$ cat config.mk
export PLATFORM = ihp-sg13g2
export DESIGN_NAME = debug_loader
export DESIGN_NICKNAME = d
export VERILOG_FILES = /design/src/rtl/debug_loader.sv
export SDC_FILE = /design/constraint.sdc
export NUM_CORES = 1
export LEC_CHECK = 0
export CAP_MARGIN = 20
export CORE_MARGIN = 24
export CORE_UTILIZATION = 31
export CTS_CLUSTER_SIZE = 5
export DETAILED_ROUTE_END_ITERATION = 8
export DONT_BUFFER_PORTS = 1
export SYNTH_ARGS = -nofsm -noshare
export SYNTH_HDL_FRONTEND = slang
export SYNTH_SLANG_ARGS = --single-unit
$ cat constraint.sdc
create_clock -name i_clk -period 1.2 [get_ports i_clk]
set_input_delay 0.12 -clock i_clk [delete_from_list [all_inputs] [get_ports i_clk]]
set_output_delay 0.12 -clock i_clk [all_outputs]
set_load 0.01 [all_outputs]
$ cat src/rtl/debug_loader.sv
// -----------------------------------------------------------------------------
// debug_loader
//
// Host-side control block that sits in front of the MIPS pipeline. Command and
// data bytes arrive from a UART receiver. Program bytes are assembled MSB-first
// into 32-bit words, which are written into instruction memory. The block also
// runs the pipeline freely or one cycle at a time. Every command that completes
// is acknowledged with one byte to the UART transmitter.
//
// Commands accepted in IDLE:
//   'L' (0x4C) load words until HALT_WORD  -> ack 'K', or 'E' on overflow
//   'C' (0x43) run until i_program_end     -> ack 'D'
//   'S' (0x53) release the pipeline one cycle -> ack 'S'
//   'C'/'S' without a completed load, or after the program has finished,
//   -> ack 'E' and the pipeline stays halted.
//
// Ports:
//   i_clk                   system clock, rising edge
//   i_reset                 synchronous active-high reset
//   i_rx_data / i_rx_valid  received byte and its one-cycle strobe
//   i_tx_busy               transmitter busy; o_tx_start is held off while high
//   i_program_end           pipeline has retired HALT_WORD
//   o_tx_start / o_tx_data  one-cycle send strobe and acknowledge byte
//   o_write_instruction_mem one-cycle instruction-memory write enable
//   o_instruction_mem_addr  word-aligned byte address of the write
//   o_instruction_mem_data  word being written
//   o_halt                  1 = pipeline frozen
// -----------------------------------------------------------------------------
module debug_loader #(
  parameter int unsigned MAX_WORDS = 256,
  parameter logic [31:0] HALT_WORD = 32'hFFFF_FFFF
) (
  input  logic        i_clk,
  input  logic        i_reset,
  input  logic [7:0]  i_rx_data,
  input  logic        i_rx_valid,
  input  logic        i_tx_busy,
  input  logic        i_program_end,
  output logic        o_tx_start,
  output logic [7:0]  o_tx_data,
  output logic        o_write_instruction_mem,
  output logic [31:0] o_instruction_mem_addr,
  output logic [31:0] o_instruction_mem_data,
  output logic        o_halt
);

  // One extra bit so the word counter can hold MAX_WORDS itself (the full mark).
  localparam int CW = $clog2(MAX_WORDS) + 1;
  localparam logic [CW-1:0] W_MAX = CW'(MAX_WORDS);

  localparam logic [7:0] CMD_LOAD = 8'h4C;
  localparam logic [7:0] CMD_CONT = 8'h43;
  localparam logic [7:0] CMD_STEP = 8'h53;
  localparam logic [7:0] ACK_OK   = 8'h4B;
  localparam logic [7:0] ACK_ERR  = 8'h45;
  localparam logic [7:0] ACK_DONE = 8'h44;
  localparam logic [7:0] ACK_STEP = 8'h53;

  typedef enum logic [2:0] {
    S_IDLE, S_LOAD, S_WRITE, S_RUN, S_STEP, S_ACK
  } state_t;

  state_t        r_state, w_state_next;
  logic [31:0]   r_asm, w_asm_next;
  logic [1:0]    r_byte_cnt, w_byte_cnt_next;
  logic [CW-1:0] r_word_cnt, w_word_cnt_next;
  logic          r_loaded, w_loaded_next;
  logic          r_finished, w_finished_next;
  logic          r_tx_start, w_tx_start_next;
  logic [7:0]    r_tx_data, w_tx_data_next;
  logic          r_we, w_we_next;
  logic [31:0]   r_addr, w_addr_next;
  logic [31:0]   r_data, w_data_next;
  logic          r_halt, w_halt_next;

  always_ff @(posedge i_clk) begin
    if (i_reset) begin
      r_state    <= S_IDLE;
      r_asm      <= '0;
      r_byte_cnt <= '0;
      r_word_cnt <= '0;
      r_loaded   <= 1'b0;
      r_finished <= 1'b0;
      r_tx_start <= 1'b0;
      r_tx_data  <= '0;
      r_we       <= 1'b0;
      r_addr     <= '0;
      r_data     <= '0;
      r_halt     <= 1'b1;
    end else begin
      r_state    <= w_state_next;
      r_asm      <= w_asm_next;
      r_byte_cnt <= w_byte_cnt_next;
      r_word_cnt <= w_word_cnt_next;
      r_loaded   <= w_loaded_next;
      r_finished <= w_finished_next;
      r_tx_start <= w_tx_start_next;
      r_tx_data  <= w_tx_data_next;
      r_we       <= w_we_next;
      r_addr     <= w_addr_next;
      r_data     <= w_data_next;
      r_halt     <= w_halt_next;
    end
  end

  // Outputs are registered: every *_next value is what the port shows during
  // the cycle spent in w_state_next.
  always_comb begin
    w_state_next    = r_state;
    w_asm_next      = r_asm;
    w_byte_cnt_next = r_byte_cnt;
    w_word_cnt_next = r_word_cnt;
    w_loaded_next   = r_loaded;
    w_finished_next = r_finished;
    w_tx_start_next = 1'b0;
    w_tx_data_next  = r_tx_data;
    w_we_next       = 1'b0;
    w_addr_next     = r_addr;
    w_data_next     = r_data;

    case (r_state)
      S_IDLE: begin
        if (i_rx_valid) begin
          if (i_rx_data == CMD_LOAD) begin
            w_state_next    = S_LOAD;
            w_byte_cnt_next = '0;
            w_word_cnt_next = '0;
            w_loaded_next   = 1'b0;
          end else if (i_rx_data == CMD_CONT || i_rx_data == CMD_STEP) begin
            if (!r_loaded || r_finished) begin
              w_state_next   = S_ACK;
              w_tx_data_next = ACK_ERR;
            end else begin
              w_state_next = (i_rx_data == CMD_CONT) ? S_RUN : S_STEP;
            end
          end
        end
      end

      S_LOAD: begin
        if (i_rx_valid) begin
          w_asm_next      = {r_asm[23:0], i_rx_data};
          w_byte_cnt_next = r_byte_cnt + 2'd1;
          if (r_byte_cnt == 2'd3) begin
            // The write strobe is prepared here so it is visible during the
            // WRITE cycle itself; a full memory suppresses it.
            w_state_next = S_WRITE;
            if (r_word_cnt < W_MAX) begin
              w_we_next   = 1'b1;
              w_addr_next = 32'({r_word_cnt, 2'b00});
              w_data_next = w_asm_next;
            end
          end
        end
      end

      S_WRITE: begin
        if (r_word_cnt < W_MAX) begin
          w_word_cnt_next = r_word_cnt + 1'b1;
          if (r_asm == HALT_WORD) begin
            w_loaded_next   = 1'b1;
            w_finished_next = 1'b0;
            w_state_next    = S_ACK;
            w_tx_data_next  = ACK_OK;
          end else begin
            w_state_next = S_LOAD;
          end
        end else begin
          w_state_next   = S_ACK;
          w_tx_data_next = ACK_ERR;
        end
      end

      S_RUN: begin
        if (i_program_end) begin
          w_finished_next = 1'b1;
          w_state_next    = S_ACK;
          w_tx_data_next  = ACK_DONE;
        end
      end

      S_STEP: begin
        if (i_program_end) begin
          w_finished_next = 1'b1;
        end
        w_state_next   = S_ACK;
        w_tx_data_next = ACK_STEP;
      end

      S_ACK: begin
        if (!i_tx_busy) begin
          w_tx_start_next = 1'b1;
          w_state_next    = S_IDLE;
        end
      end

      default: begin
        w_state_next = S_IDLE;
      end
    endcase

    // The pipeline only moves while running or during the single step cycle.
    w_halt_next = !((w_state_next == S_RUN) || (w_state_next == S_STEP));
  end

  assign o_tx_start              = r_tx_start;
  assign o_tx_data               = r_tx_data;
  assign o_write_instruction_mem = r_we;
  assign o_instruction_mem_addr  = r_addr;
  assign o_instruction_mem_data  = r_data;
  assign o_halt                  = r_halt;

endmodule

== Yosys cells after proc, flatten, opt, wreduce, memory -nomap -nowiden ==
Cells that the tools add are included.
Cells by class
  eq/ne operators: 23
  $add $sub $neg: 2
  mux-type cells: 39
  bitwise gates (word level): 4
  $mul: 0
  reduce and logical (&&, ||, !) cells: 20
  divide/modulo/power cells: 0
  shift operators: 0
  magnitude comparators: 1
Operators by type and width (number)
  $mux W8: 7
  $mux W3: 11
  $eq A32 B32 Y1 const B: 1
  $pmux W8 S4: 1
  $mux W9: 3
  $eq A8 B7 Y1 const B: 3
  $ne A2 B2 Y1 const B: 9
  $pmux W3 S6: 1
  $pmux W9 S2: 1
  $reduce_and A4 Y1: 4
  $add A9 B1 Y9 const B: 1
  $eq A3 B2 Y1 const B: 3
  $eq A3 B3 Y1 const B: 3
  $lt A9 B9 Y1 const B: 1
  $mux W1: 9
  $reduce_and A7 Y1: 1
  $mux W2: 3
  $reduce_bool A2 Y1: 3
  $reduce_and A5 Y1: 1
  $not A1 Y1: 4
  $pmux W1 S2: 2
  $pmux W2 S2: 1
  $reduce_bool A4 Y1: 1
  $reduce_or A2 Y1: 2
  10 further kinds: 13
Storage, ports and cells
  register bits: 100
  output and inout port bits: 75
  latch bits: 0
  ROM bits: 0
  memories kept: 0
  bits in writable memories: 0

== Depth between registers and ports, before layout ==
Gate-level depths: netlist of run 1.
  depth after elaboration: 10
  depth in mapped cells: 9
  mapped depth without buffers: 6

== Least setup slack after synthesis of run 1 ==
No wires, ideal clock.
  path kind: flip-flop to flip-flop
  start: register r_state[1]
  end: register r_tx_data[0], in the netlist o_tx_data[0]
  path buffers: 1
  period minus slack after synthesis: 1.149 ns
  slack: 0.051 ns
  stages on the path, launching flop included: 7
  required time: 1.062 ns
  arrival: 1.011 ns
  setup time: 0.138 ns
  cells stage by stage: dfrbpq_1 > buf_16 > nor4_2 > a21oi_2 > o21ai_1 > o21ai_1 > a221oi_1
On the way
  longest elaborated chain between the ends: 3
  elaborated cells on any way between the ends: 13
  classes of those cells: 9 x eq/ne; 1 x mux; 3 x reduce/logical
RTL lines
  start: declaration: RTL line 63  | state_t r_state, w_state_next;
  start signal: assignment: RTL line 91  | r_state <= w_state_next;
  $eq A3 B2 Y1 (tied with other cells): RTL line 121  | case (r_state)
  $ne A3 B3 Y1 (no source line) (tied with other cells)
  $reduce_and A7 Y1 (no source line)
  end signal: assignment: RTL line 98  | r_tx_data <= w_tx_data_next;
  end: declaration: RTL line 70  | logic [7:0] r_tx_data, w_tx_data_next;
Several ways; a longest one is shown, not always the timed one.
A chain may end at the register's enable or synchronous reset.

== Worst setup path in the final report of run 1 ==
  start: input i_reset
  end: register r_addr[5], in the netlist o_instruction_mem_addr[5]
RTL lines
  start: declaration: RTL line 34  | input logic i_reset,
  end signal: assignment: RTL line 100  | r_addr <= w_addr_next;
  end: declaration: RTL line 72  | logic [31:0] r_addr, w_addr_next;
No word-level cell between the ends.

==> results of run 1 <==
## flip-flops by register name, summed over array words and instances, names as in the netlist
register                 flops
o_instruction_mem_data      32
r_asm                       32
o_instruction_mem_addr       9
r_word_cnt                   9
o_tx_data                    6
r_state                      3
r_byte_cnt                   2
o_halt                       1
o_tx_start                   1
o_write_instruction_mem      1
r_finished                   1
r_loaded                     1
## stage by stage
| stage | utilization | hold WS, ns |
|---|---|---|
| after floorplan | - | 0.226 |
| after global placement | 0.355 | 0.212 |
| after detailed placement | 0.355 | 0.211 |
| after CTS | 0.392 | -0.113 |
| after global routing | 0.405 | -0.000488 |
| final | 0.405 | -0.00947 |
## logic make-up after synthesis
group,Yosys count,share of synthesized area
other cells,2,0.00170
simple gates,249,0.238
mux,2,0.00425
compound gates,111,0.125
flops,98,0.562
buf+inv,66,0.0684
## routing by layer
layer / share of wire / up-vias / GRT usage / wire length [um]
Metal3: 0.42 / 75 / 0.0785 / 7490
Metal2: 0.54 / 1726 / 0.133 / 9570
Metal1: - / 2088 / - / -
Metal5: 0.00011 / - / 0 / 2
Metal4: 0.041 / 2 / 0.00195 / 729
## worst max-delay path, cell delays in order
cell,delay (ns)
sg13g2_dlygate4sd3_1,0.42
sg13g2_buf_16,0.14
sg13g2_dlygate4sd3_1,0.53
sg13g2_a21oi_1,0.12
## layout by cell type, fill, tap and decap left out, drive strengths merged
cell / instances
nand2: 157
buf: 104
tiehi: 98
dfrbpq: 98
a21oi: 86
tielo: 25
inv: 23
nor2: 23
dlygate4sd3: 15
nor3: 13
nand4: 11
nand2b: 10
o21ai: 8
a22oi: 8
nor4: 8
nor2b: 7
nand3: 6
a21o: 5
and3: 5
a221oi: 4
or2: 3
and2: 3
or3: 2
mux2: 2
nand3b: 1
## synth_stat cells, drive strengths merged (6+ instances only)
master,number
nand2b,10
inv,9
nor2b,7
a21oi,86
nand2,157
nor2,23
dfrbpq,98
o21ai,8
nand4,11
nor4,8
a22oi,8
nand3,6
nor3,13
buf,57
## where the power goes
part / internal (mW) / switching, mW / total, mW
clock: 2.03 / 0.993 / 3.02
sequential: 4.42 / 0.00208 / 4.42
combinational: 0.0450 / 0.109 / 0.154
## final cells by class
| type | count | share of cell area |
|---|---|---|
| clock inverter | 14 | 0.00699 |
| tie | 123 | 0.0819 |
| timing repair buffer | 102 | 0.104 |
| clock buffer | 17 | 0.0687 |
| sequential | 98 | 0.441 |
| multi-input combinational | 362 | 0.293 |
| inverter | 9 | 0.00449 |
## how the worst max path moves through the flow
stage	endpoint	slack (ns)	cells past startpoint
after floorplan	o_tx_data[0]	0.05	6
after global placement	r_loaded	-0.05	5
after detailed placement	r_loaded	-0.07	5
after CTS	r_loaded	0.005	6
after global routing	r_finished	-0.08	7
final	o_instruction_mem_addr[5]	0.03	4
## timing repair
item,4_1_cts,5_1_grt
endpoints found under the hold margin,94,58
setup buffers,1,7
hold buffers,9,7
resized for setup,2,31
pin swaps,1,13
setup endpoints to repair,14,72
==> results_tabular.tex, run 1 <==
\begin{tabular}{lr}
\hline
Metric & Value \\
\hline
\multicolumn{2}{l}{\textbf{Floorplanning}} \\
\quad Ports placed on the boundary & 88 \\
\quad Number of tapcells & 0 \\
\quad Area of the core region & 26900 um2 \\
\quad Number of rows in the core area & 43 \\
\quad Area enclosed by the die boundary & 45800 um2 \\
\quad Chip Width & 214 um \\
\quad Y dimension of the die & 214 um \\
\quad Initial Utilization & 0.317 \\
\multicolumn{2}{l}{\textbf{Setup path}} \\
\quad End of the worst register-to-register path & r\_finished \\
\quad FF-to-FF Start & r\_asm[15] \\
\quad Reg-to-reg setup timing slack & 0.04 ns \\
\quad Crit path arrival time & 1.33 ns \\
\quad Critical Path Source Type & primary input \\
\quad Peak fanout along the critical path & 45 \\
\quad Required time of the worst setup path & 1.36 ns \\
\quad Startpoint of the most critical setup path & i\_reset \\
\quad Critical setup path kind & primary input to flip-flop \\
\quad Worst Reg-to-Reg Cells & 7 \\
\quad Crit. End Element & flip-flop \\
\multicolumn{2}{l}{\textbf{Global route}} \\
\quad Largest net degree at the start of global routing & 96 \\
\quad Global-route wire length before repair & 26500 um \\
\quad Number of global-route vias before repair & 3971 \\
\quad Number of antenna violations at the first check in global routing & 0 \\
\quad Overflow left after global routing & 0 \\
\quad GR Util All Layers & 0.0518 \\
\multicolumn{2}{l}{\textbf{Yosys}} \\
\quad Distinct cells, synth & 34 \\
\quad Synthesized instance count & 528 \\
\quad Register bit count reported by yosys & 98 \\
\quad Synth warnings & 1 \\
\quad Post-synth top flop & sg13g2\_dfrbpq\_1 \\
\quad Sequential fraction of the synthesis area & 0.562 \\
\quad Library cell occupying the most area in the post-synthesis netlist & sg13g2\_dfrbpq\_1 \\
\quad Share of Yosys cell area claimed by the top area cell type & 0.562 \\
\quad Post-Syn Area per Cell & 16.2 um2 \\
\quad Leading post-synthesis cells by cell area & sg13g2\_dfrbpq\_1 (56\%), sg13g2\_nand2\_1 (13\%), sg13g2\_a21oi\_1 (8.9\%), sg13g2\_buf\_1 (3.8\%), sg13g2\_nor2\_1 (1.9\%) \\
\quad Mapped cell area & 8550 um2 \\
\multicolumn{2}{l}{\textbf{Min path}} \\
\quad Origin of the worst min-delay path & i\_reset \\
\quad Worst hold path cell count & 2 \\
\quad Min-delay worst type & primary input to flip-flop \\
\quad Worst Hold Endpoint & r\_finished \\
\multicolumn{2}{l}{\textbf{CTS}} \\
\quad Clock root cell & sg13g2\_buf\_8 \\
\quad Number of clock sinks seen by CTS & 98 \\
\quad Clock tree buffer depth & 2 \\
\quad Clock tree from TritonCTS & built \\
\quad Later-pin clock latency in the skew report & 0.30 ns \\
\quad Cts bufs inserted & 17 \\
\quad Clock transition at the registers of the reported paths & 0.03 ns \\
\quad Number of H-tree levels & 4 \\
\multicolumn{2}{l}{\textbf{Power}} \\
\quad Max IR drop VDD & 7.31 mV \\
\quad Pleak & 1050 nW \\
\quad Power, Total & 7.60 mW \\
\quad Cell Pwr Density & 697 nW/um2 \\
\multicolumn{2}{l}{\textbf{STA}} \\
\quad Rel. slew slack & 0.712 \\
\quad Final-report hold violation count & 3 \\
\quad Period Utilization, post-route & 0.975 \\
\quad Final TNS setup & 0 ns \\
\quad Setup WS post-layout & 0.0305 ns \\
\quad Hold slack final & -0.00947 ns \\
\quad Pins over their fanout limit & 4 \\
\quad Max Clock Skew & 0.00449 ns \\
\quad Final Max Tran Viols & 0 \\
\quad \# setup viols final & 0 \\
\quad F\_max & 855 MHz \\
\quad Worst-margin pin slew & 0.722 ns \\
\quad Setup repair after global routing missed its margin & yes \\
\quad Final period demand of the worst path & 1.17 ns \\
\multicolumn{2}{l}{\textbf{Cells and area}} \\
\quad Fraction of layout cells with a size suffix above 1 & 0.0855 \\
\quad Post-layout instance count excluding filler cells & 725 \\
\quad Sequential cell area in the final layout & 4810 um2 \\
\quad Final antenna diode count & 0 \\
\quad Final nets & 726 \\
\quad Layout Cell Area excl Fill & 10900 um2 \\
\quad Growth of design area from synthesis to finish & 27.6\% \\
\quad Area of combinational cells with multiple inputs & 3190 um2 \\
\quad Fill cell count & 1692 \\
\multicolumn{2}{l}{\textbf{Placement}} \\
\quad Minimum setup slack after placement & -0.0729 ns \\
\quad Detail Placement HPWL & 13300 um \\
\quad Count of input and output buffers & 0 \\
\quad Dpl cells & 670 \\
\quad Cell area reported after detailed placement & 9550 um2 \\
\quad GPL Wtd Cong & 0.498 \\
\multicolumn{2}{l}{\textbf{Drt}} \\
\quad DRC viols & 0 \\
\quad Starting DRC count in detailed routing & 203 \\
\quad Antenna violation net count after detailed routing & 0 \\
\quad First-pass DRT Iterations & 4 \\
\quad Number of vias after detailed routing & 3891 \\
\quad Drt wl/cell & 24.5 um \\
\quad Final Routed Wirelength & 17800 um \\
\quad Vias per cell & 5.37 \\
\multicolumn{2}{l}{\textbf{Status}} \\
\quad Failing checks & hold timing, fanout limit \\
\quad Run status & finished, violations left \\
\multicolumn{2}{l}{\textbf{Job}} \\
\quad Maximum Capacitance Violations & 0 \\
\hline
\end{tabular}
(Power assumes the default switching activity.)
==> inputs of run 2 (changes only) <==
--- a/config.mk
+++ b/config.mk
@@ -13,2 +13,3 @@
 export DONT_BUFFER_PORTS = 1
+export PLACE_DENSITY_LB_ADDON = 0.08
 export SYNTH_ARGS = -nofsm -noshare
@@ -16 +17,2 @@
 export SYNTH_SLANG_ARGS = --single-unit
+export TNS_END_PERCENT = 1
==> constraint.sdc (replaced) <==
create_clock -name i_clk -period 1.2 [get_ports i_clk]
set_input_delay 0.24 -clock i_clk [delete_from_list [all_inputs] [get_ports i_clk]]
set_output_delay 0.24 -clock i_clk [all_outputs]
set_load 0.01 [all_outputs]
==> run 2 against run 1 <==
Against the previous run:
- the run ends with fanout limit unresolved
- clock skew rose by 0.0052 ns
- critical path type is now flip-flop to flip-flop
- first-iteration DRC count down 31%
- hold slack improved by 0.010 ns
==> results_tabular.tex, run 2 (synthesis gave the netlist of run 1 again) <==
\begin{tabular}{lr}
\hline
Metric & Value \\
\hline
\multicolumn{2}{l}{\textbf{STA}} \\
\quad Final period demand of the worst path & 1.16 ns (-0.0113 ns) \\
\quad Hold slack final & 0.000902 ns (+0.0104 ns) \\
\quad F\_max & 863 MHz (+0.98\%) \\
\quad Max Clock Skew & 0.00968 ns (+0.00519 ns) \\
\quad \# setup viols final & 0 (unchanged) \\
\quad Pins over their fanout limit & 1 (-3) \\
\quad Period Utilization, post-route & 0.965 (-0.00943) \\
\quad Final-report hold violation count & 0 (-3) \\
\quad Worst-margin pin slew & 0.218 ns (-0.504 ns) \\
\quad Final Max Tran Viols & 0 (unchanged) \\
\quad Rel. slew slack & 0.913 (+0.201) \\
\quad Setup repair after global routing missed its margin & yes \\
\quad Final TNS setup & 0 ns (unchanged) \\
\multicolumn{2}{l}{\textbf{Cells and area}} \\
\quad Final nets & 725 (-0.14\%) \\
\quad Most common library cell in the layout ignoring fill and taps & sg13g2\_nand2\_1 \\
\quad Layout Cell Area excl Fill & 10700 um2 (-1.5\%) \\
\quad Area of combinational cells with multiple inputs & 3200 um2 (about the same) \\
\quad Post-layout instance count excluding filler cells & 724 (-0.14\%) \\
\quad Fill cell count & 1723 (+1.8\%) \\
\quad Post-Route Utilization & 0.399 (-0.00627) \\
\quad Leading cell types in the layout, fill and taps excluded & sg13g2\_nand2\_1 (156), sg13g2\_tiehi (98), sg13g2\_dfrbpq\_1 (93) \\
\quad Fraction of layout cells with a size suffix above 1 & 0.0994 (+0.0139) \\
\quad Final antenna diode count & 0 (unchanged) \\
\quad Sequential cell area in the final layout & 4810 um2 (about the same) \\
\quad Growth of design area from synthesis to finish & 25.6\% \\
\multicolumn{2}{l}{\textbf{Floorplanning}} \\
\quad Initial Utilization & 0.317 (unchanged) \\
\quad Number of rows in the core area & 43 (unchanged) \\
\quad Y dimension of the die & 214 um (unchanged) \\
\quad Area enclosed by the die boundary & 45800 um2 (unchanged) \\
\quad Chip Width & 214 um (unchanged) \\
\quad Ports placed on the boundary & 88 (unchanged) \\
\quad Area of the core region & 26900 um2 (unchanged) \\
\quad Number of tapcells & 0 (unchanged) \\
\multicolumn{2}{l}{\textbf{CTS}} \\
\quad Clock root cell & sg13g2\_buf\_8 \\
\quad Clock tree from TritonCTS & built \\
\quad Clock tree buffer depth & 2 (unchanged) \\
\quad Later-pin clock latency in the skew report & 0.30 ns (about the same) \\
\quad Cts bufs inserted & 17 (unchanged) \\
\quad Number of clock sinks seen by CTS & 98 (unchanged) \\
\quad Number of H-tree levels & 4 (unchanged) \\
\quad Clock transition at the registers of the reported paths & 0.03 ns (about the same) \\
\multicolumn{2}{l}{\textbf{Power}} \\
\quad Cell Pwr Density & 706 nW/um2 (+1.2\%) \\
\quad Pleak & 1050 nW (+0.17\%) \\
\quad Max IR drop VDD & 26.9 mV (+270\%) \\
\multicolumn{2}{l}{\textbf{Drt}} \\
\quad Total routed wire length on the Metal2 layer & 11100 um (+16\%) \\
\quad Final Routed Wirelength & 18700 um (+5.3\%) \\
\quad Starting DRC count in detailed routing & 141 (-31\%) \\
\quad Number of vias after detailed routing & 3872 (-0.49\%) \\
\quad Drt wl/cell & 25.9 um (+5.4\%) \\
\quad Total Metal4 wirelength after detailed routing & 206 um (-72\%) \\
\quad Antenna violation net count after detailed routing & 0 (unchanged) \\
\quad DRC viols & 0 (unchanged) \\
\quad Routed length on Metal3 & 7410 um (-1.1\%) \\
\quad First-pass DRT Iterations & 4 (unchanged) \\
\quad Vias per cell & 5.35 (-0.35\%) \\
\multicolumn{2}{l}{\textbf{Global route}} \\
\quad Number of antenna violations at the first check in global routing & 0 (unchanged) \\
\quad Overflow left after global routing & 0 (unchanged) \\
\quad GR Util All Layers & 0.0566 (+0.00475) \\
\quad Number of global-route vias before repair & 4032 (+1.5\%) \\
\quad Global-route wire length before repair & 28500 um (+7.6\%) \\
\quad Largest net degree at the start of global routing & 96 (unchanged) \\
\multicolumn{2}{l}{\textbf{Placement}} \\
\quad Dpl cells & 688 (+2.7\%) \\
\quad Count of input and output buffers & 0 (unchanged) \\
\quad GPL Wtd Cong & 0.514 (+3.2\%) \\
\quad Detail Placement HPWL & 14500 um (+9.6\%) \\
\quad Cell area reported after detailed placement & 9760 um2 (+2.3\%) \\
\multicolumn{2}{l}{\textbf{Job}} \\
\quad Maximum Capacitance Violations & 0 (unchanged) \\
\multicolumn{2}{l}{\textbf{Setup path}} \\
\quad Critical setup path kind & flip-flop to flip-flop \\
\quad Crit path arrival time & 1.33 ns (about the same) \\
\quad Critical Path Source Type & flip-flop \\
\quad Peak fanout along the critical path & 3 (-93\%) \\
\quad Required time of the worst setup path & 1.37 ns (about the same) \\
\quad Crit. End Element & flip-flop \\
\multicolumn{2}{l}{\textbf{Status}} \\
\quad Run status & finished, violations left \\
\quad Failing checks & fanout limit \\
\multicolumn{2}{l}{\textbf{Min path}} \\
\quad Min-delay worst type & primary input to flip-flop \\
\hline
\end{tabular}
[run 2: cell types whose count changed in the layout (fill, tap and decap cells not counted), moves of 3 or more]
cell                  before  now
sg13g2_dlygate4sd3_1      15    0
sg13g2_buf_1              63   66
sg13g2_buf_8              12    6
sg13g2_buf_2               9   19
sg13g2_buf_4               3   10
[run 2: worst paths after layout]
kind / startpoint / to / slack (ns) / cells past startpoint
max: r_asm[8] / o_halt / 0.04 / 7
min: i_reset / o_instruction_mem_data[27] / 0.0009 / 1
max reg2reg: r_asm[8] / o_halt / 0.04 / 7
min reg2reg: r_asm[26] / r_asm[26] / 0.30 / 2
[run 2: power breakdown]
| part | internal, mW | total (mW) | switching, mW |
|---|---|---|---|
| combinational | 0.0157 | 0.0907 | 0.0750 |
| clock | 2.03 | 3.06 | 1.03 |
| sequential | 4.42 | 4.42 | 0.00202 |
| total | 6.47 | 7.57 | 1.10 |
[run 2: metal layers]
metal | GRT usage | up-vias | part of all wire
Metal2 | 0.151 | 1744 | 0.59
Metal1 | - | 2095 | -
Metal3 | 0.0829 | 33 | 0.40
Metal4 | 0 | 0 | 0.011
Metal5 | 0 | - | 0
[run 2: area by class of cell]
cell class                 count  share of cell area
clock buffer                  17              0.0698
clock inverter                14             0.00710
inverter                       9             0.00456
multi-input combinational    362               0.298
timing repair buffer         101              0.0894
sequential                    98               0.448
tie                          123              0.0832
[run 2: repair_timing]
item / in CTS / in global routing
gates cloned: 0 / 0
setup buffers: 4 / 2
endpoints found under the hold margin: 0 / 0
pin swaps: 4 / 5
setup endpoints to repair: 44 / 69
hold buffers: 0 / 0
gates resized for setup: 7 / 20
[run 2: metrics by stage]
step	worst slack [ns]	total power, mW
after floorplan	0.0512	4.57
after detailed placement	-0.118	4.54
after global routing	-0.112	7.79
final	0.0418	7.57
after global placement	-0.0874	4.54
after CTS	-0.0189	7.64
[run 2: critical path, cell delays in order (launching register included)]
cell and delay, ns:
sg13g2_dfrbpq_2 0.18, sg13g2_nand4_1 0.20, sg13g2_nor4_2 0.17, sg13g2_and2_1 0.14, sg13g2_buf_2 0.10, sg13g2_a221oi_1 0.10, sg13g2_nand2_1 0.06, sg13g2_nand3_1 0.07
==> inputs of run 3 (changes only) <==
- CORE_UTILIZATION: 31 -> 55
- PLACE_DENSITY: unset -> 0.77
- PLACE_DENSITY_LB_ADDON: 0.08 -> unset
==> run 3 against run 2 <==
Against the previous run:
- the run ends with hold timing, fanout limit, setup timing unresolved
- critical path depth stayed put
- cell count down 1.5%
- worst setup slack worse by 0.063 ns
- sequential power hardly changed
- clock-buffer cell count did not move
- first-iteration DRC count up 84%
- register-to-register slack got worse by 0.06 ns
- clock power shrank 39%
- maximum frequency down 5.2%
- clock skew fell by 0.0043 ns
- design area down 4.3%
- hold slack lost 0.035 ns
- critical path type unchanged
- largest cell class unchanged
==> results_tabular.tex, run 3 (synthesis gave the netlist of run 1 again) <==
\begin{tabular}{lr}
\hline
Metric & Value \\
\hline
\multicolumn{2}{l}{\textbf{Status}} \\
\quad Run status & finished, violations left \\
\quad Failing checks & hold timing, fanout limit, setup timing \\
\multicolumn{2}{l}{\textbf{Setup path}} \\
\quad Required time of the worst setup path & 1.40 ns (+0.03 ns) \\
\quad FF-to-FF Start & r\_asm[11] \\
\quad Reg-to-reg setup timing slack & -0.02 ns (-0.06 ns) \\
\quad Peak fanout along the critical path & 4 (+1) \\
\quad Crit path arrival time & 1.42 ns (+0.09 ns) \\
\quad Startpoint of the most critical setup path & r\_asm[11] \\
\quad Crit. End Element & flip-flop \\
\quad Worst Reg-to-Reg Cells & 7 (unchanged) \\
\quad Worst Setup EP & o\_tx\_data[1] \\
\quad Critical setup path kind & flip-flop to flip-flop \\
\quad End of the worst register-to-register path & o\_tx\_data[1] \\
\quad Critical Path Source Type & flip-flop \\
\multicolumn{2}{l}{\textbf{Floorplanning}} \\
\quad Ports placed on the boundary & 88 (unchanged) \\
\quad Area enclosed by the die boundary & 29800 um2 (-35\%) \\
\quad Initial Utilization & 0.568 (+0.251) \\
\quad Chip Width & 173 um (-19\%) \\
\quad Number of rows in the core area & 32 (-26\%) \\
\quad Number of tapcells & 0 (unchanged) \\
\quad Y dimension of the die & 173 um (-19\%) \\
\quad Area of the core region & 15000 um2 (-44\%) \\
\multicolumn{2}{l}{\textbf{Cells and area}} \\
\quad Post-layout instance count excluding filler cells & 713 (-1.5\%) \\
\quad Fill cell count & 763 (-56\%) \\
\quad Final nets & 714 (-1.5\%) \\
\quad Fraction of layout cells with a size suffix above 1 & 0.0884 (-0.0111) \\
\quad Layout Cell Area excl Fill & 10300 um2 (-4.3\%) \\
\quad Most common library cell in the layout ignoring fill and taps & sg13g2\_nand2\_1 \\
\quad Growth of design area from synthesis to finish & 20.2\% \\
\quad Final antenna diode count & 0 (unchanged) \\
\quad Leading cell types in the layout, fill and taps excluded & sg13g2\_nand2\_1 (154), sg13g2\_tiehi (98), sg13g2\_dfrbpq\_1 (94) \\
\multicolumn{2}{l}{\textbf{CTS}} \\
\quad Clock transition at the registers of the reported paths & 0.04 ns (about the same) \\
\quad Clock tree buffer depth & 2 (unchanged) \\
\quad Number of clock sinks seen by CTS & 98 (unchanged) \\
\quad Clock root cell & sg13g2\_buf\_4 \\
\quad Number of H-tree levels & 4 (unchanged) \\
\quad Clock tree from TritonCTS & built \\
\quad Later-pin clock latency in the skew report & 0.34 ns (+0.04 ns) \\
\quad Cts bufs inserted & 17 (unchanged) \\
\multicolumn{2}{l}{\textbf{Drt}} \\
\quad Starting DRC count in detailed routing & 259 (+84\%) \\
\quad Vias per cell & 5.54 (+3.6\%) \\
\quad Final Routed Wirelength & 17200 um (-7.9\%) \\
\quad DRC viols & 0 (unchanged) \\
\quad First-pass DRT Iterations & 4 (unchanged) \\
\quad Number of vias after detailed routing & 3949 (+2.0\%) \\
\quad Drt wl/cell & 24.2 um (-6.5\%) \\
\quad Antenna violation net count after detailed routing & 0 (unchanged) \\
\multicolumn{2}{l}{\textbf{STA}} \\
\quad Final-report hold violation count & 72 (+72) \\
\quad Worst-margin pin slew & 0.218 ns (+0.000163 ns) \\
\quad Setup WS post-layout & -0.0215 ns (-0.0633 ns) \\
\quad Hold slack final & -0.0341 ns (-0.0350 ns) \\
\quad \# setup viols final & 7 (+7) \\
\quad F\_max & 819 MHz (-5.2\%) \\
\quad Max Clock Skew & 0.00541 ns (-0.00427 ns) \\
\quad Period Utilization, post-route & 1.02 (+0.0528) \\
\quad Rel. slew slack & 0.913 (about the same) \\
\quad Pins over their fanout limit & 1 (unchanged) \\
\quad Setup repair after global routing missed its margin & yes \\
\quad Final Max Tran Viols & 0 (unchanged) \\
\quad Final period demand of the worst path & 1.22 ns (+0.0633 ns) \\
\multicolumn{2}{l}{\textbf{Global route}} \\
\quad GR Util All Layers & 0.0777 (+0.0211) \\
\quad Number of antenna violations at the first check in global routing & 0 (unchanged) \\
\quad Global-route wire length before repair & 25900 um (-9.1\%) \\
\quad Number of global-route vias before repair & 3823 (-5.2\%) \\
\quad Largest net degree at the start of global routing & 76 (-21\%) \\
\quad Overflow left after global routing & 0 (unchanged) \\
\multicolumn{2}{l}{\textbf{Min path}} \\
\quad Origin of the worst min-delay path & i\_reset \\
\quad Min-delay worst type & primary input to flip-flop \\
\multicolumn{2}{l}{\textbf{Placement}} \\
\quad Detail Placement HPWL & 12800 um (-12\%) \\
\quad Cell area reported after detailed placement & 9490 um2 (-2.8\%) \\
\quad GPL Wtd Cong & 0.524 (+1.9\%) \\
\quad Count of input and output buffers & 0 (unchanged) \\
\quad Dpl cells & 667 (-3.1\%) \\
\multicolumn{2}{l}{\textbf{Job}} \\
\quad Maximum Capacitance Violations & 0 (unchanged) \\
\multicolumn{2}{l}{\textbf{Power}} \\
\quad Pleak & 334 nW (-68\%) \\
\quad Cell Pwr Density & 623 nW/um2 (-12\%) \\
\quad Max IR drop VDD & 10.8 mV (-60\%) \\
\hline
\end{tabular}
## run 3: changes by cell type in the layout (fill, tap and decap cells not counted), moves of 2 or more
cell and delta:
sg13g2_buf_1 -8, sg13g2_buf_4 -6, sg13g2_buf_8 +14, sg13g2_nand2_2 +2, sg13g2_buf_2 -2, sg13g2_nand2_1 -2, sg13g2_dlygate4sd3_1 +8, sg13g2_buf_16 -17
## run 3: what timing repair did
action	4_1_cts	5_1_grt
pin swaps	2	12
endpoints found under the setup margin	35	65
hold endpoints to repair	21	7
setup buffers	1	3
gates resized for setup	3	26
hold buffers	3	5
gates cloned	0	0
## run 3: worst min path at each step
stage | endpoint | slack (ns) | cells past startpoint
after floorplan | r_asm[26] | 0.28 | 2
after global placement | r_loaded | 0.28 | 2
after detailed placement | r_loaded | 0.29 | 2
after CTS | o_tx_data[3] | -0.02 | 1
after global routing | o_instruction_mem_data[6] | 0.001 | 2
final | o_tx_data[3] | -0.03 | 1
## run 3: stage by stage
| stage | power [mW] | setup WS, ns | util | setup TNS [ns] |
|---|---|---|---|---|
| floorplan | 4.57 | 0.0512 | - | 0 |
| global placement | 4.54 | -0.0313 | 0.631 | -0.251 |
| detailed placement | 4.54 | -0.0705 | 0.631 | -1.13 |
| CTS | 6.40 | 0.00299 | 0.667 | 0 |
| global route | 6.56 | -0.135 | 0.683 | -2.20 |
| finish | 6.40 | -0.0215 | 0.683 | -0.0623 |
## run 3: critical path: stages (launching register included)
cell and delay [ns]:
sg13g2_dfrbpq_1 0.18, sg13g2_nand4_1 0.20, sg13g2_nor4_2 0.20, sg13g2_buf_2 0.12
sg13g2_and2_2 0.13, sg13g2_buf_2 0.09, sg13g2_nor3_2 0.03, sg13g2_nor4_2 0.13
## run 3: power breakdown
group	total, mW	internal, mW	switching, mW
Clock	1.87	1.04	0.832
Combinational	0.114	0.0290	0.0846
Sequential	4.41	4.41	0.00184
Total	6.40	5.48	0.918
## run 3: layer usage
metal	vias up	wire length (um)	track usage
Metal1	2061	-	-
Metal2	1780	9150	0.203
Metal3	108	7420	0.117
Metal4	0	662	0.000460
Metal5	-	0	0
## run 3: area by class of cell
type	instances	area, um2	share of cell area
timing repair buffer	90	844	0.0822
inverter	9	49.0	0.00477
clock buffer	17	392	0.0382
sequential	98	4810	0.468
tie	123	893	0.0869
multi-input combinational	362	3210	0.312
clock inverter	14	76.2	0.00742
